## src/rtl/bullet_oam_writer_pkg.sv

```systemverilog
// Shared types for the bullet OAM: entry layout, directions, writer FSM states.
// The entry packing here is also read by bullet_engine.
package bullet_pkg;

   localparam int OAM_W        = 32;
   localparam int OAM_DIR_LSB  = 29;
   localparam int OAM_ACT_BIT  = 28;
   localparam int OAM_X_LSB    = 18;
   localparam int OAM_Y_LSB    = 8;
   localparam int OAM_OWN_LSB  = 6;
   localparam int OAM_TILE_LSB = 0;

   typedef enum logic [1:0] {
      DIR_UP    = 2'b00,
      DIR_RIGHT = 2'b01,
      DIR_DOWN  = 2'b10,
      DIR_LEFT  = 2'b11
   } dir_e;

   typedef struct packed {
      logic       rsvd;
      dir_e       dir;
      logic       active;
      logic [9:0] x;
      logic [9:0] y;
      logic [1:0] owner;
      logic [5:0] tile;
   } oam_entry_t;

   typedef struct packed {
      dir_e       dir;
      logic [9:0] x;
      logic [9:0] y;
      logic [1:0] owner;
   } slot_t;

   typedef enum logic [1:0] {
      ST_CLEAR,
      ST_IDLE,
      ST_SPAWN,
      ST_SWEEP
   } wr_state_e;

   function automatic oam_entry_t make_entry(input dir_e dir, input logic [9:0] x,
                                             input logic [9:0] y, input logic [1:0] owner,
                                             input logic [5:0] tile);
      logic [OAM_W-1:0] w;
      w = '0;
      w[OAM_DIR_LSB +: 2]  = dir;
      w[OAM_ACT_BIT]       = 1'b1;
      w[OAM_X_LSB +: 10]   = x;
      w[OAM_Y_LSB +: 10]   = y;
      w[OAM_OWN_LSB +: 2]  = owner;
      w[OAM_TILE_LSB +: 6] = tile;
      return oam_entry_t'(w);
   endfunction

endpackage

```

## src/rtl/bullet_oam_writer_if.sv

```systemverilog
// Fire/hit request side and OAM write port of the bullet OAM writer.
// master = the writer, slave = the surrounding game logic / OAM storage.
interface bullet_oam_writer_if #(parameter int N_SLOTS = 8) ();
   import bullet_pkg::*;

   localparam int AW = (N_SLOTS > 1) ? $clog2(N_SLOTS) : 1;

   logic             frame_tick;
   logic             fire_valid;
   logic             fire_ready;
   logic [9:0]       fire_x;
   logic [9:0]       fire_y;
   logic [1:0]       fire_dir;
   logic [1:0]       fire_owner;
   logic             hit_valid;
   logic [AW-1:0]    hit_slot;
   logic             oam_we;
   logic [AW-1:0]    oam_waddr;
   logic [OAM_W-1:0] oam_wdata;

   modport master (
      input  frame_tick, fire_valid, fire_x, fire_y, fire_dir, fire_owner,
             hit_valid, hit_slot,
      output fire_ready, oam_we, oam_waddr, oam_wdata
   );

   modport slave (
      output frame_tick, fire_valid, fire_x, fire_y, fire_dir, fire_owner,
             hit_valid, hit_slot,
      input  fire_ready, oam_we, oam_waddr, oam_wdata
   );

endinterface

```

## src/rtl/bullet_oam_writer_step.sv

```systemverilog
// Per-frame motion of one bullet: next x/y and an off-screen retire flag.
// With BULLET_WRAP_EN defined, coordinates wrap around the screen instead of retiring.
module bullet_step
   import bullet_pkg::*;
#(
   parameter int SPEED       = 4,
   parameter int SCREEN_W    = 640,
   parameter int SCREEN_H    = 480,
   parameter int BULLET_SIZE = 8
) (
   input  logic [9:0] i_x,
   input  logic [9:0] i_y,
   input  dir_e       i_dir,
   output logic [9:0] o_x,
   output logic [9:0] o_y,
   output logic       o_retire
);

   localparam logic [10:0] SPD = 11'(SPEED);
`ifdef BULLET_WRAP_EN
   localparam logic [10:0] W_LIM = 11'(SCREEN_W);
   localparam logic [10:0] H_LIM = 11'(SCREEN_H);
`else
   localparam logic [10:0] X_MAX = 11'(SCREEN_W - BULLET_SIZE);
   localparam logic [10:0] Y_MAX = 11'(SCREEN_H - BULLET_SIZE);
`endif

   logic [10:0] w_x;
   logic [10:0] w_y;

   assign w_x = {1'b0, i_x};
   assign w_y = {1'b0, i_y};

   always_comb begin
      o_x      = i_x;
      o_y      = i_y;
      o_retire = 1'b0;
      unique case (i_dir)
`ifdef BULLET_WRAP_EN
         DIR_UP:    o_y = (w_y < SPD) ? 10'(w_y + H_LIM - SPD) : 10'(w_y - SPD);
         DIR_DOWN:  o_y = ((w_y + SPD) >= H_LIM) ? 10'(w_y + SPD - H_LIM) : 10'(w_y + SPD);
         DIR_LEFT:  o_x = (w_x < SPD) ? 10'(w_x + W_LIM - SPD) : 10'(w_x - SPD);
         DIR_RIGHT: o_x = ((w_x + SPD) >= W_LIM) ? 10'(w_x + SPD - W_LIM) : 10'(w_x + SPD);
`else
         DIR_UP:    if (w_y < SPD) o_retire = 1'b1; else o_y = 10'(w_y - SPD);
         DIR_DOWN:  if ((w_y + SPD) > Y_MAX) o_retire = 1'b1; else o_y = 10'(w_y + SPD);
         DIR_LEFT:  if (w_x < SPD) o_retire = 1'b1; else o_x = 10'(w_x - SPD);
         DIR_RIGHT: if ((w_x + SPD) > X_MAX) o_retire = 1'b1; else o_x = 10'(w_x + SPD);
`endif
         default:   o_retire = 1'b0;
      endcase
   end

endmodule

```

## src/rtl/bullet_oam_writer.sv

```systemverilog
// Write-side owner of the bullet OAM: clears, spawns, sweeps and retires bullet slots.
// Edge behaviour selected by BULLET_WRAP_EN (see bullet_step).
module bullet_oam_writer
   import bullet_pkg::*;
#(
   parameter int         N_SLOTS     = 8,
   parameter int         SPEED       = 4,
   parameter int         SCREEN_W    = 640,
   parameter int         SCREEN_H    = 480,
   parameter int         BULLET_SIZE = 8,
   parameter logic [5:0] TILE_IDX    = 6'b000_001
) (
   input  logic                 clk,
   input  logic                 rst_n,
   bullet_oam_writer_if.master  bus,
   output logic [N_SLOTS-1:0]   active_mask,
   output logic                 busy,
   output logic                 tick_overrun
);

   localparam int AW = (N_SLOTS > 1) ? $clog2(N_SLOTS) : 1;

   wr_state_e          r_state, w_state_nxt;
   logic [AW-1:0]      r_idx, w_idx_nxt;
   logic [N_SLOTS-1:0] r_mask, w_mask_nxt;
   logic [N_SLOTS-1:0] r_kill, w_kill_nxt;
   slot_t              r_slot [N_SLOTS];
   logic               r_we, w_we;
   logic [AW-1:0]      r_waddr, w_waddr;
   logic [OAM_W-1:0]   r_wdata, w_wdata;
   logic               r_overrun;

   logic               w_sh_we;
   logic [AW-1:0]      w_sh_idx;
   slot_t              w_sh_val;
   slot_t              w_cur;
   logic [9:0]         w_nx, w_ny;
   logic               w_retire;
   logic [AW-1:0]      w_free_idx, w_kill_idx;
   logic               w_free_found, w_kill_any;
   logic               w_fire_rdy, w_hit_live, w_hit_cur;

   assign w_cur      = r_slot[r_idx];
   assign w_hit_live = bus.hit_valid && r_mask[bus.hit_slot];
   assign w_hit_cur  = bus.hit_valid && (bus.hit_slot == r_idx);

   bullet_step #(
      .SPEED       (SPEED),
      .SCREEN_W    (SCREEN_W),
      .SCREEN_H    (SCREEN_H),
      .BULLET_SIZE (BULLET_SIZE)
   ) u_step (
      .i_x      (w_cur.x),
      .i_y      (w_cur.y),
      .i_dir    (w_cur.dir),
      .o_x      (w_nx),
      .o_y      (w_ny),
      .o_retire (w_retire)
   );

   always_comb begin
      w_free_idx   = '0;
      w_free_found = 1'b0;
      w_kill_idx   = '0;
      w_kill_any   = 1'b0;
      for (int unsigned i = 0; i < N_SLOTS; i++) begin
         if (!r_mask[i] && !w_free_found) begin
            w_free_idx   = AW'(i);
            w_free_found = 1'b1;
         end
         if (r_kill[i] && !w_kill_any) begin
            w_kill_idx = AW'(i);
            w_kill_any = 1'b1;
         end
      end
   end

   // A hit marks the slot dead at once and queues its zero write; a sweep or
   // the IDLE kill service later drains the queue, so no hit is ever lost.
   always_comb begin
      w_state_nxt = r_state;
      w_idx_nxt   = r_idx;
      w_mask_nxt  = r_mask;
      w_kill_nxt  = r_kill;
      w_we        = 1'b0;
      w_waddr     = r_idx;
      w_wdata     = '0;
      w_sh_we     = 1'b0;
      w_sh_idx    = r_idx;
      w_sh_val    = '{dir: w_cur.dir, x: w_nx, y: w_ny, owner: w_cur.owner};
      w_fire_rdy  = 1'b0;

      if (r_state != ST_CLEAR && w_hit_live) begin
         w_mask_nxt[bus.hit_slot] = 1'b0;
         w_kill_nxt[bus.hit_slot] = 1'b1;
      end

      unique case (r_state)
         ST_CLEAR: begin
            w_we = 1'b1;
            if (r_idx == AW'(N_SLOTS - 1)) begin
               w_state_nxt = ST_IDLE;
               w_idx_nxt   = '0;
            end else begin
               w_idx_nxt = r_idx + 1'b1;
            end
         end
         ST_IDLE: begin
            w_fire_rdy = !bus.frame_tick && !(&r_mask) && !w_kill_any;
            if (bus.frame_tick) begin
               w_state_nxt = ST_SWEEP;
               w_idx_nxt   = '0;
            end else if (w_kill_any) begin
               w_we                   = 1'b1;
               w_waddr                = w_kill_idx;
               w_kill_nxt[w_kill_idx] = 1'b0;
            end else if (bus.fire_valid && w_fire_rdy) begin
               w_we                   = 1'b1;
               w_waddr                = w_free_idx;
               w_wdata                = make_entry(dir_e'(bus.fire_dir), bus.fire_x, bus.fire_y,
                                                   bus.fire_owner, TILE_IDX);
               w_mask_nxt[w_free_idx] = 1'b1;
               w_sh_we                = 1'b1;
               w_sh_idx               = w_free_idx;
               w_sh_val               = '{dir: dir_e'(bus.fire_dir), x: bus.fire_x,
                                          y: bus.fire_y, owner: bus.fire_owner};
               w_state_nxt            = ST_SPAWN;
            end
         end
         ST_SPAWN: w_state_nxt = ST_IDLE;
         ST_SWEEP: begin
            w_we              = 1'b1;
            w_kill_nxt[r_idx] = 1'b0;
            if (r_mask[r_idx] && !w_hit_cur && !w_retire) begin
               w_wdata = make_entry(w_cur.dir, w_nx, w_ny, w_cur.owner, TILE_IDX);
               w_sh_we = 1'b1;
            end else begin
               w_mask_nxt[r_idx] = 1'b0;
            end
            if (r_idx == AW'(N_SLOTS - 1)) begin
               w_state_nxt = ST_IDLE;
               w_idx_nxt   = '0;
            end else begin
               w_idx_nxt = r_idx + 1'b1;
            end
         end
         default: w_state_nxt = ST_CLEAR;
      endcase
   end

   always_ff @(posedge clk) begin
      if (!rst_n) begin
         r_state   <= ST_CLEAR;
         r_idx     <= '0;
         r_mask    <= '0;
         r_kill    <= '0;
         r_we      <= 1'b0;
         r_waddr   <= '0;
         r_wdata   <= '0;
         r_overrun <= 1'b0;
      end else begin
         r_state   <= w_state_nxt;
         r_idx     <= w_idx_nxt;
         r_mask    <= w_mask_nxt;
         r_kill    <= w_kill_nxt;
         r_we      <= w_we;
         r_waddr   <= w_waddr;
         r_wdata   <= w_wdata;
         r_overrun <= r_overrun |
                      (bus.frame_tick && r_state != ST_IDLE && r_state != ST_CLEAR);
      end
   end

   always_ff @(posedge clk) begin
      if (rst_n && w_sh_we) r_slot[w_sh_idx] <= w_sh_val;
   end

   assign bus.fire_ready = w_fire_rdy;
   assign bus.oam_we     = r_we;
   assign bus.oam_waddr  = r_waddr;
   assign bus.oam_wdata  = r_wdata;
   assign active_mask    = r_mask;
   assign busy           = (r_state != ST_IDLE);
   assign tick_overrun   = r_overrun;

endmodule

```

## src/flat_wrapper.sv

```systemverilog
// flat-port wrapper written by rule: the top's interface ports become plain ports
module bullet_oam_writer_flat import bullet_pkg::*;
#(
   parameter int         N_SLOTS     = 8,
   parameter int         SPEED       = 4,
   parameter int         SCREEN_W    = 640,
   parameter int         SCREEN_H    = 480,
   parameter int         BULLET_SIZE = 8,
   parameter logic [5:0] TILE_IDX    = 6'b000_001
)
  (clk, rst_n, active_mask, busy, tick_overrun, bus_frame_tick, bus_fire_valid, bus_fire_x, bus_fire_y, bus_fire_dir, bus_fire_owner, bus_hit_valid, bus_hit_slot, bus_fire_ready, bus_oam_we, bus_oam_waddr, bus_oam_wdata);
  bullet_oam_writer_if #(.N_SLOTS(N_SLOTS)) bus_i ();
  input  logic clk;
  input  logic rst_n;
  output logic [N_SLOTS-1:0] active_mask;
  output logic busy;
  output logic tick_overrun;
  input wire logic [$bits(bus_i.frame_tick)-1:0] bus_frame_tick;
  input wire logic [$bits(bus_i.fire_valid)-1:0] bus_fire_valid;
  input wire logic [$bits(bus_i.fire_x)-1:0] bus_fire_x;
  input wire logic [$bits(bus_i.fire_y)-1:0] bus_fire_y;
  input wire logic [$bits(bus_i.fire_dir)-1:0] bus_fire_dir;
  input wire logic [$bits(bus_i.fire_owner)-1:0] bus_fire_owner;
  input wire logic [$bits(bus_i.hit_valid)-1:0] bus_hit_valid;
  input wire logic [$bits(bus_i.hit_slot)-1:0] bus_hit_slot;
  output wire logic [$bits(bus_i.fire_ready)-1:0] bus_fire_ready;
  output wire logic [$bits(bus_i.oam_we)-1:0] bus_oam_we;
  output wire logic [$bits(bus_i.oam_waddr)-1:0] bus_oam_waddr;
  output wire logic [$bits(bus_i.oam_wdata)-1:0] bus_oam_wdata;
  assign bus_i.frame_tick = bus_frame_tick;
  assign bus_i.fire_valid = bus_fire_valid;
  assign bus_i.fire_x = bus_fire_x;
  assign bus_i.fire_y = bus_fire_y;
  assign bus_i.fire_dir = bus_fire_dir;
  assign bus_i.fire_owner = bus_fire_owner;
  assign bus_i.hit_valid = bus_hit_valid;
  assign bus_i.hit_slot = bus_hit_slot;
  assign bus_fire_ready = bus_i.fire_ready;
  assign bus_oam_we = bus_i.oam_we;
  assign bus_oam_waddr = bus_i.oam_waddr;
  assign bus_oam_wdata = bus_i.oam_wdata;
  bullet_oam_writer #(.N_SLOTS(N_SLOTS), .SPEED(SPEED), .SCREEN_W(SCREEN_W), .SCREEN_H(SCREEN_H), .BULLET_SIZE(BULLET_SIZE), .TILE_IDX(TILE_IDX)) u_core (.clk(clk), .rst_n(rst_n), .bus(bus_i), .active_mask(active_mask), .busy(busy), .tick_overrun(tick_overrun));
endmodule
```

## config.mk

```make
export PLATFORM = asap7
export DESIGN_NAME = bullet_oam_writer_flat
export DESIGN_NICKNAME = d
export VERILOG_FILES = /design/src/rtl/bullet_oam_writer_pkg.sv /design/src/rtl/bullet_oam_writer_if.sv /design/src/rtl/bullet_oam_writer_step.sv /design/src/rtl/bullet_oam_writer.sv /design/src/flat_wrapper.sv
export SDC_FILE = /design/constraint.sdc
export NUM_CORES = 1
export LEC_CHECK = 0
export CORE_MARGIN = 2
export CORE_UTILIZATION = 40
export CORNER = BC
export DETAILED_ROUTE_END_ITERATION = 16
export DONT_BUFFER_PORTS = 1
export SYNTH_ARGS = -nofsm -noshare
export SYNTH_HDL_FRONTEND = slang
export SYNTH_SLANG_ARGS = --single-unit
```

## constraint.sdc

```tcl
# times in ps, capacitances in fF
create_clock -name clk -period 465 [get_ports clk]
set_input_delay 23.25 -clock clk [delete_from_list [all_inputs] [get_ports clk]]
set_output_delay 23.25 -clock clk [all_outputs]
set_load 1 [all_outputs]
```

==> results.py, run 1 <==
metrics = {
    "job": {
        "drv_cap": 0,
    },
    "outcome": {
        "status": "finished with violations",
        "violations": "setup timing",
    },
    "critical_path": {
        "path_delay_family": "simple AND/OR/NAND/NOR gates",
        "cp_max_fo": 63,
        "crit_path_top_delay_cell": "NOR2x1",
        "crit_type": "reg -> reg",
        "cp_num_buf_inv": 3,
        "worstSetupPathDepth": 12,
        "max_stage_delay_ps": 59,
        "startpoint_type": "register",
        "rr_worst_depth": 12,
        "cp-end-kind": "register",
        "path_cells": "BUFx6f -> OA211x2 -> OR3x1 -> AND2x2 -> AND3x1 -> AO32x1 -> AO211x2 -> NOR2x1 -> AO32x1 -> BUFx2 -> AND2x2 -> BUFx2",
        "required_ps": 522,
        "cp.arrival_ps": 527,
    },
    "drt": {
        "wirelength_um": 5580,
        "wl_per_cell_um": 2.94,
        "drtIter0Drc": 371,
        "drc": 0,
        "ant_nets": 0,
        "viasPerCell": 8.34,
        "dr.pass1.iters": 4,
        "vias": 15900,
    },
    "yosys": {
        "synth_top_area_frac": 0.349,
        "synth_seq_cells": 246,
        "synth_common_cells": "246 x DFFHQNx1, 188 x INVx1, 163 x NAND2x1, 151 x OA21x2, 128 x OR3x1",
        "synth_comb_area_leader": "compound AO/OA/AOI/OAI gates",
        "syn_area_per_cell_um2": 0.122,
        "synthTopCellsByArea": "DFFHQNx1 35%, OA21x2 7.5%, NAND2x1 6.9%, OA211x2 6.0%, OR3x1 5.4%",
        "ys_types": 43,
        "synth-adder-area-share": 0,
        "synthCells": 1689,
        "yosysSeqAreaShare": 0.349,
        "yosys_warnings": 1,
        "ys.flop_type": "DFFHQNx1",
        "synth-xor-area-share": 0.00390,
        "synth-async-reset-ratio": 0,
        "syn_area_um2": 206,
        "synth_simple_gate_area_share": 0.240,
        "synth_compound_area_frac": 0.317,
        "yosysMostFrequentCell": "DFFHQNx1",
        "synth.largest_area_cell": "DFFHQNx1",
    },
    "cts": {
        "clk_pin_slew_ps": 17,
        "clock_sinks": 246,
        "numCtsBuffers": 15,
        "h-tree-depth": 1,
        "cts_tree": "done",
        "root_buffer": "BUFx8",
        "clock_latency_ps": 67,
        "cts_buffer_depth": 3,
    },
    "global_routing": {
        "grt_pass1_wl_um": 7920,
        "grt_max_degree": 64,
        "grt_pass1_vias": 13800,
        "grt_usage": 0.0884,
        "overflow": 0,
    },
    "placement": {
        "gp_congestion": 0.596,
        "hpwl_um": 3660,
        "place_area_um2": 205,
        "io_buffers": 0,
    },
    "min_path": {
        "hp-class": "in -> reg",
        "min_path_cells": 4,
    },
    "die": {
        "start_util": 0.406,
        "die-area_um2": 711,
        "core-area_um2": 506,
        "die_y_um": 26.7,
        "io_pins": 79,
        "num_rows": 83,
        "die_w_um": 26.7,
    },
    "timing": {
        "fmax_ghz": 2.13,
        "finalClockSkew_ps": 8.86,
        "rsz0062_at_grt": "no",
        "setup_slack_ps": -4.13,
        "holdWs_ps": 1.70,
        "setup_viol": 10,
        "hold_violations": 0,
        "tightest_slew_ps": 166,
        "slew_viol_final": 0,
        "tns_ps": -8.89,
        "period_share": 1.01,
        "relSlewSlack": 0.483,
        "min_period_ps": 469,
    },
    "power_and_ir_drop": {
        "power_density_nw_per_um2": 17500,
        "p_leak_nw": 151,
        "ir_worst_vdd_uv": 5060,
    },
    "final_layout": {
        "drive_gt1_frac": 0.323,
        "area_growth_pct": 6.37,
        "final_cell_area_um2": 219,
        "nNetsFinal": 1759,
        "antennaDiodeCount": 0,
    },
}
[cell type report]
type	instances	area [µm²]
fillers	2500	287
repair buffers	136	11.2
flip-flops and latches	246	71.8
inverters	189	8.30
well taps	166	4.84
clock inverters	3	0.510
tie cells	6	0.262
multi-input cells	1133	116
clock buffers	22	5.58
[per-layer routing]
| layer | global-route usage | up-vias | routed length, µm |
|---|---|---|---|
| M4 | 0.0126 | 101 | 454 |
| M3 | 0.193 | 914 | 2830 |
| M1 | - | 5907 | - |
| M6 | 0 | 0 | 0 |
| M5 | 0.0149 | 0 | 126 |
| M7 | 0 | - | 0 |
| M2 | 0.205 | 8936 | 2170 |
[power by group]
group / switching [mW] / total, mW / internal (mW)
clock: 0.302 / 0.638 / 0.336
sequential: 0.106 / 1.17 / 1.07
combinational: 1.19 / 2.01 / 0.819
total: 1.60 / 3.82 / 2.22
[what timing repair did]
item / in CTS / in global routing
setup buffers: 0 / 7
hold endpoints to repair: 122 / 0
setup endpoints to repair: 0 / 183
hold buffers: 87 / 0
resized for setup: 0 / 5
[logic make-up (layout without fill, tap and decap cells)]
family                 after synthesis  in the layout
flip-flops                         246            246
buffers and inverters              316            350
AO/OA/AOI/OAI                      576            577
XOR/XNOR                             5              5
other                                1              6
AND/OR/NAND/NOR                    545            551
[layout by cell type (no fill, tap or decap), types with 6 or more instances in the layout]
cell / synthesis / final
DFFHQNx1: 246 / 245
INVx1: 188 / 188
NAND2x1: 163 / 164
OA21x2: 151 / 152
OR3x1: 128 / 128
OA211x2: 106 / 106
AO21x1: 103 / 103
AOI21x1: 90 / 90
BUFx2: 99 / 88
AND2x2: 76 / 76
AND3x1: 72 / 72
OAI21x1: 54 / 54
BUFx3: 19 / 39
NOR2x1: 31 / 31
OR2x2: 26 / 26
AND4x1: 13 / 13
OR4x1: 12 / 12
BUFx16f: 0 / 12
AO22x1: 11 / 11
AO32x1: 11 / 11
BUFx6f: 5 / 10
AO221x1: 9 / 9
NOR2x2: 4 / 8
AOI211x1: 7 / 7
AOI22x1: 7 / 7
OA31x2: 7 / 7
NOR3x1: 7 / 7
AO33x2: 6 / 6
AOI221x1: 6 / 6
TIELOx1: 1 / 6
[tightest hold or removal path, cell delays in order]
cell     delay, ps
NOR2x1           6
AO31x2          24
OR3x1           17
OAI21x1          5
[worst paths after layout]
check | slack, ps | to | startpoint
hold reg to reg | 35 | u_core.r_slot[7][17] | u_core.r_slot[7][17]
setup reg to reg | -4 | u_core.bus.oam_wdata[22] | register
hold / removal | 2 | u_core.r_slot[1][10] | bus_fire_y[8]
setup / recovery | -4 | u_core.bus.oam_wdata[22] | register
[sequential cells by signal (all words and copies together) (netlist names), named ones only]
name                  count
u_core.active_mask        8
u_core.bus.oam_we         1
u_core.bus.oam_wdata     25
u_core.r_idx              3
u_core.tick_overrun       1
u_core.r_kill             8
u_core.r_slot           192
u_core.bus.oam_waddr      3
u_core.r_state            2
[per-stage QoR]
stage | power, mW | setup slack, ps | cells | utilization
final | 3.82 | -4.13 | 1901 | 0.432
after global routing | 3.92 | 10.0 | 1901 | 0.432
after CTS | 3.80 | 21.0 | 1887 | 0.429
after detailed placement | 3.16 | 18.7 | 1775 | 0.404
after global placement | 3.16 | 20.7 | 1775 | 0.404
after floorplan | 2.91 | 111 | 1694 | -
Power figures use the tool's default switching activity.
==> inputs of run 2 (changes only) <==
--- a/config.mk
+++ b/config.mk
@@ -6,10 +6,12 @@
 export NUM_CORES = 1
 export LEC_CHECK = 0
 export CORE_MARGIN = 2
-export CORE_UTILIZATION = 40
+export CORE_UTILIZATION = 30
 export CORNER = BC
 export DETAILED_ROUTE_END_ITERATION = 16
 export DONT_BUFFER_PORTS = 1
 export SYNTH_ARGS = -nofsm -noshare
 export SYNTH_HDL_FRONTEND = slang
+export SYNTH_HIERARCHICAL = 1
+export SYNTH_MINIMUM_KEEP_SIZE = 0
 export SYNTH_SLANG_ARGS = --single-unit
==> results.py, run 2 <==
metrics = {
    "outcome": {
        "status": "completed",
    },
    "critical_path": {
        "rr_worst_depth": 18,
        "regToRegSetupSlack_ps": 5,
        "path_cells": "BUFx6f -> BUFx6f -> BUFx6f -> NAND2x1 -> OA211x2 -> AO21x1 -> OA21x2 -> OA211x2 -> OA21x2 -> NOR2x1 -> OR4x2 -> INVx1 -> NOR2x1 -> AO32x2 -> BUFx3 -> BUFx10 -> AO31x2 -> OA21x2",
        "cp_max_fo": 39,
        "required_ps": 525,
        "crit_path_top_delay_cell": "DFFHQNx2",
        "startpoint_type": "register",
        "max_stage_delay_ps": 46,
        "cp.arrival_ps": 519,
        "crit_type": "reg -> reg",
        "cp-end-kind": "register",
        "r2r_end": "u_core/r_slot[7][9]",
    },
    "die": {
        "io_pins": 79,
        "die_w_um": 32.0,
        "die_y_um": 32.0,
        "num_rows": 103,
        "die-area_um2": 1020,
        "core-area_um2": 776,
        "start_util": 0.303,
    },
    "placement": {
        "hpwl_um": 3870,
        "gp_congestion": 0.569,
        "post-place-ws_ps": 12.1,
        "io_buffers": 0,
    },
    "cts": {
        "clock_latency_ps": 67,
        "root_buffer": "BUFx8",
        "numCtsBuffers": 15,
        "h-tree-depth": 1,
        "cts_buffer_depth": 3,
        "clk_pin_slew_ps": 16,
        "clock_sinks": 246,
        "cts_tree": "done",
    },
    "drt": {
        "ant_nets": 0,
        "wirelength_um": 5830,
        "drc": 0,
        "dr.pass1.iters": 4,
        "wl_per_cell_um": 2.82,
        "drtIter0Drc": 323,
        "vias": 16600,
        "viasPerCell": 8.04,
    },
    "timing": {
        "finalClockSkew_ps": 7.51,
        "period_share": 0.989,
        "slew_viol_final": 0,
        "relSlewSlack": 0.453,
        "fmax_ghz": 2.18,
        "setup_slack_ps": 5.26,
        "min_period_ps": 460,
        "setup_viol": 0,
        "tightest_slew_ps": 175,
        "hold_violations": 0,
    },
    "final_layout": {
        "layout_common_cells": "270 x INVx1, 260 x OA21x2, 244 x DFFHQNx1",
        "drive_gt1_frac": 0.486,
        "regMostFlops": "u_core/r_slot",
        "final_common_cell": "INVx1",
        "utilization": 0.322,
        "largest_reg_flops": 192,
        "nNetsFinal": 1833,
        "area_growth_pct": 6.39,
        "antennaDiodeCount": 0,
    },
    "min_path": {
        "hold_start": "bus_fire_valid",
        "min_to": "u_core/r_slot[6][20]",
        "hp-class": "in -> reg",
        "min_path_cells": 5,
    },
    "yosys": {
        "synth.largest_area_cell": "DFFHQNx1",
        "synth_common_cells": "271 x INVx1, 260 x OA21x2, 246 x DFFHQNx1, 193 x AO31x2, 107 x AO21x1",
        "syn_area_um2": 235,
        "synth_top_area_frac": 0.305,
        "yosysSeqAreaShare": 0.305,
        "synth-async-reset-ratio": 0,
        "synthCells": 1774,
        "synthTopCellsByArea": "DFFHQNx1 31%, AO31x2 19%, OA21x2 11%, INVx1 5.0%, OA211x2 4.9%",
        "yosysMostFrequentCell": "INVx1",
        "ys_types": 47,
        "yosys_warnings": 34,
        "ys.flop_type": "DFFHQNx1",
        "syn_area_per_cell_um2": 0.132,
        "synth_seq_cells": 246,
    },
    "global_routing": {
        "grt_pass1_wl_um": 8650,
        "grt_max_degree": 55,
        "grt_pass1_vias": 14800,
        "use_m2": 0.160,
        "grt_usage": 0.0650,
        "m3_usage": 0.134,
        "m4_usage": 0.0113,
        "top_usage_layer": "M2",
        "overflow": 0,
    },
    "power_and_ir_drop": {
        "ir_worst_vdd_uv": 6110,
        "finalPower_mw": 4.57,
        "power_density_nw_per_um2": 18300,
        "p_leak_nw": 164,
    },
    "job": {
        "drv_cap": 0,
    },
}
## run 2: cell types whose count changed after synthesis, moves of 15 or more
cell / delta
AO31x2: +190
OA21x2: +109
AOI21x1: -87
INVx1: +83
OR3x1: -69
NAND2x1: -65
AND3x1: -50
OAI21x1: -39
BUFx3: +29
NOR2x1: +15
## run 2: cell families (layout without fill, tap and decap cells)
group	after synthesis	after routing	synth area share
flops	246	246	0.305
other cells	1	6	0.000186
xor+xnor	5	5	0.00341
buf+inv	443	474	0.118
simple gates	374	374	0.152
compound gates	705	705	0.421
## run 2: worst max path at each step
stage | cells after the start | to | startpoint
floorplan | 20 | u_core/r_slot[2][23] | register
global route | 18 | u_core/r_slot[6][9] | register
global placement | 18 | u_core/r_slot[5][0] | register
finish | 18 | u_core/r_slot[7][9] | register
detailed placement | 15 | u_core/r_slot[5][0] | register
CTS | 16 | u_core/r_slot[5][0] | register
## run 2: report_power, final
group	total (mW)	switching (mW)	internal [mW]
logic	2.66	1.53	1.14
registers	1.21	0.104	1.11
clock network	0.691	0.311	0.380
total	4.57	1.94	2.62
## run 2: routing by layer
| metal | routed length, µm | share of wire |
|---|---|---|
| M5 | 93 | 0.016 |
| M7 | 0 | 0 |
| M2 | 2420 | 0.42 |
| M3 | 2850 | 0.49 |
| M4 | 461 | 0.079 |
| M6 | 0 | 0 |
## run 2: area by class of cell
class | count | area, µm²
fillers | 3371 | 526
multi-input cells | 1084 | 136
flip-flops and latches | 246 | 71.8
repair buffers | 176 | 15.9
inverters | 272 | 11.9
well taps | 258 | 7.52
clock buffers | 22 | 6.09
clock inverters | 4 | 0.860
tie cells | 6 | 0.262
## run 2: metrics by stage
stage / hold slack (ps) / cell area [µm²] / std cells / setup TNS (ps)
after global placement: 26.4 / 236 / 1943 / 0
after global routing: 1.19 / 250 / 2068 / -1.20
final: 3.37 / 250 / 2068 / 0
after CTS: 0.0673 / 249 / 2064 / 0
after floorplan: 42.0 / 235 / 1779 / 0
after detailed placement: 26.8 / 236 / 1943 / 0
## run 2: what timing repair did
action / CTS / global route
endpoints found under the setup margin: 0 / 27
hold buffers: 95 / 0
resized for setup: 0 / 4
setup buffers: 0 / 4
endpoints found under the hold margin: 53 / 0
## run 2: worst max-delay path: cells and delay by family, from the launching register on
family	cells	cell delay, ps
DFF	1	46
AOI/OAI and AO/OA	8	166
and+or+nand+nor	4	72
buffers and inverters	6	130
==> inputs of run 3 (changes only) <==
--- a/config.mk
+++ b/config.mk
@@ -12,6 +12,4 @@
 export DONT_BUFFER_PORTS = 1
 export SYNTH_ARGS = -nofsm -noshare
 export SYNTH_HDL_FRONTEND = slang
-export SYNTH_HIERARCHICAL = 1
-export SYNTH_MINIMUM_KEEP_SIZE = 0
 export SYNTH_SLANG_ARGS = --single-unit
==> results.py, run 3 (same netlist as run 1, synthesis figures left out) <==
metrics = {
    "outcome": {
        "status": "completed",
    },
    "die": {
        "num_rows": 96,
        "die-area_um2": 910,
        "die_w_um": 30.2,
        "die_y_um": 30.2,
        "io_pins": 79,
        "start_util": 0.304,
        "core-area_um2": 676,
    },
    "final_layout": {
        "area_growth_pct": 7.28,
        "drive_gt1_frac": 0.319,
        "multiInputGateArea_um2": 115,
        "n_fill_cell": 3152,
        "regMostFlops": "u_core.r_slot",
        "layout_common_cells": "245 x DFFHQNx1, 188 x INVx1, 163 x NAND2x1",
        "final_cell_area_um2": 220,
        "final_common_cell": "DFFHQNx1",
        "antennaDiodeCount": 0,
        "seq_area_um2": 71.8,
        "nNetsFinal": 1750,
        "largest_reg_flops": 192,
    },
    "power_and_ir_drop": {
        "power_density_nw_per_um2": 17400,
        "p_leak_nw": 151,
        "ir_worst_vdd_uv": 6810,
    },
    "timing": {
        "relSlewSlack": 0.591,
        "period_share": 0.977,
        "min_period_ps": 454,
        "tightest_slew_ps": 131,
        "rsz0062_at_grt": "no",
        "setup_viol": 0,
        "fmax_ghz": 2.20,
        "hold_violations": 0,
        "tns_ps": 0,
        "finalClockSkew_ps": 8.16,
        "slew_viol_final": 0,
    },
    "global_routing": {
        "grt_pass1_wl_um": 8280,
        "grt_max_degree": 67,
        "overflow": 0,
        "grt_pass1_vias": 13900,
        "grt_usage": 0.0721,
    },
    "critical_path": {
        "crit_path_top_delay_cell": "NAND2x2",
        "crit_top_cell": "BUFx3",
        "cp-end-kind": "register",
        "cp_max_fo": 24,
        "cp.arrival_ps": 508,
        "startpoint_type": "register",
        "path_cells": "BUFx3 -> BUFx3 -> NAND2x1 -> OA211x2 -> OR3x1 -> AOI22x1 -> AND4x1 -> AO221x1 -> AO211x2 -> OAI21x1 -> NAND2x2 -> OA21x2",
        "max_stage_delay_ps": 67,
        "required_ps": 519,
        "crit_type": "reg -> reg",
    },
    "cts": {
        "cts_buffer_depth": 3,
        "cts_tree": "done",
        "clk_pin_slew_ps": 19,
        "clock_latency_ps": 66,
        "numCtsBuffers": 15,
        "root_buffer": "BUFx8",
        "cts_resized": 0,
        "clock_sinks": 246,
        "h-tree-depth": 1,
    },
    "drt": {
        "viasPerCell": 8.17,
        "vias": 16100,
        "ant_nets": 0,
        "wl_per_cell_um": 2.89,
        "dr.pass1.iters": 4,
        "drc": 0,
        "drtIter0Drc": 495,
        "wirelength_um": 5690,
    },
    "placement": {
        "hpwl_um": 3800,
        "io_buffers": 0,
        "place_area_um2": 207,
        "gp_congestion": 0.584,
    },
    "min_path": {
        "hp-class": "in -> reg",
    },
    "job": {
        "drv_cap": 0,
    },
}
## run 3: power breakdown
part	internal, mW	switching (mW)	leakage (nW)
combinational	0.822	1.19	109
clock	0.344	0.310	5.96
sequential	1.07	0.110	36.3
total	2.23	1.61	151
## run 3: final cells by class
class | instances | area share
repair buffers | 133 | 0.0505
clock buffers | 21 | 0.0253
clock inverters | 3 | 0.00489
well taps | 241 | 0.0319
inverters | 189 | 0.0376
tie cells | 6 | 0.00119
flip-flops and latches | 246 | 0.325
multi-input cells | 1127 | 0.523
## run 3: critical path: cells and delay by family, from the launching register on
kind	cells	cell delay (ps)
compound gates	6	180
buf+inv	2	48
flops	1	50
simple gates	4	141
## run 3: worst paths after layout
kind | slack [ps] | from | cells past startpoint | end
min reg2reg | 35 | u_core.r_slot[7][17] | 1 | u_core.r_slot[7][17]
min | 3 | bus_fire_x[9] | 4 | u_core.r_slot[2][21]
max reg2reg | 11 | register | 12 | u_core.r_slot[3][23]
max | 11 | register | 12 | u_core.r_slot[3][23]
## run 3: metrics by stage
| step | instances | setup WS, ps | utilization | total power, mW | hold slack, ps |
|---|---|---|---|---|---|
| after floorplan | 1694 | 111 | - | 2.91 | 29.9 |
| after global placement | 1849 | 16.0 | 0.306 | 3.17 | 29.2 |
| after detailed placement | 1849 | 9.98 | 0.306 | 3.18 | 29.3 |
| after CTS | 1962 | 12.6 | 0.325 | 3.83 | 0.137 |
| after global routing | 1966 | 0.478 | 0.326 | 3.94 | 1.01 |
| final | 1966 | 10.8 | 0.326 | 3.85 | 2.65 |
## run 3: per-layer routing
| layer | GRT usage | vias to the layer above | routed length [µm] |
|---|---|---|---|
| M1 | - | 5882 | - |
| M2 | 0.177 | 8998 | 2270 |
| M3 | 0.148 | 1080 | 2770 |
| M4 | 0.0138 | 95 | 551 |
| M5 | 0.00867 | 0 | 101 |
| M6 | 0 | 0 | 0 |
| M7 | 0 | - | 0 |
## run 3: repair_timing
item	4_1_cts	5_1_grt
setup buffers	0	2
hold buffers	89	1
endpoints found under the hold margin	129	1
setup endpoints to repair	0	68
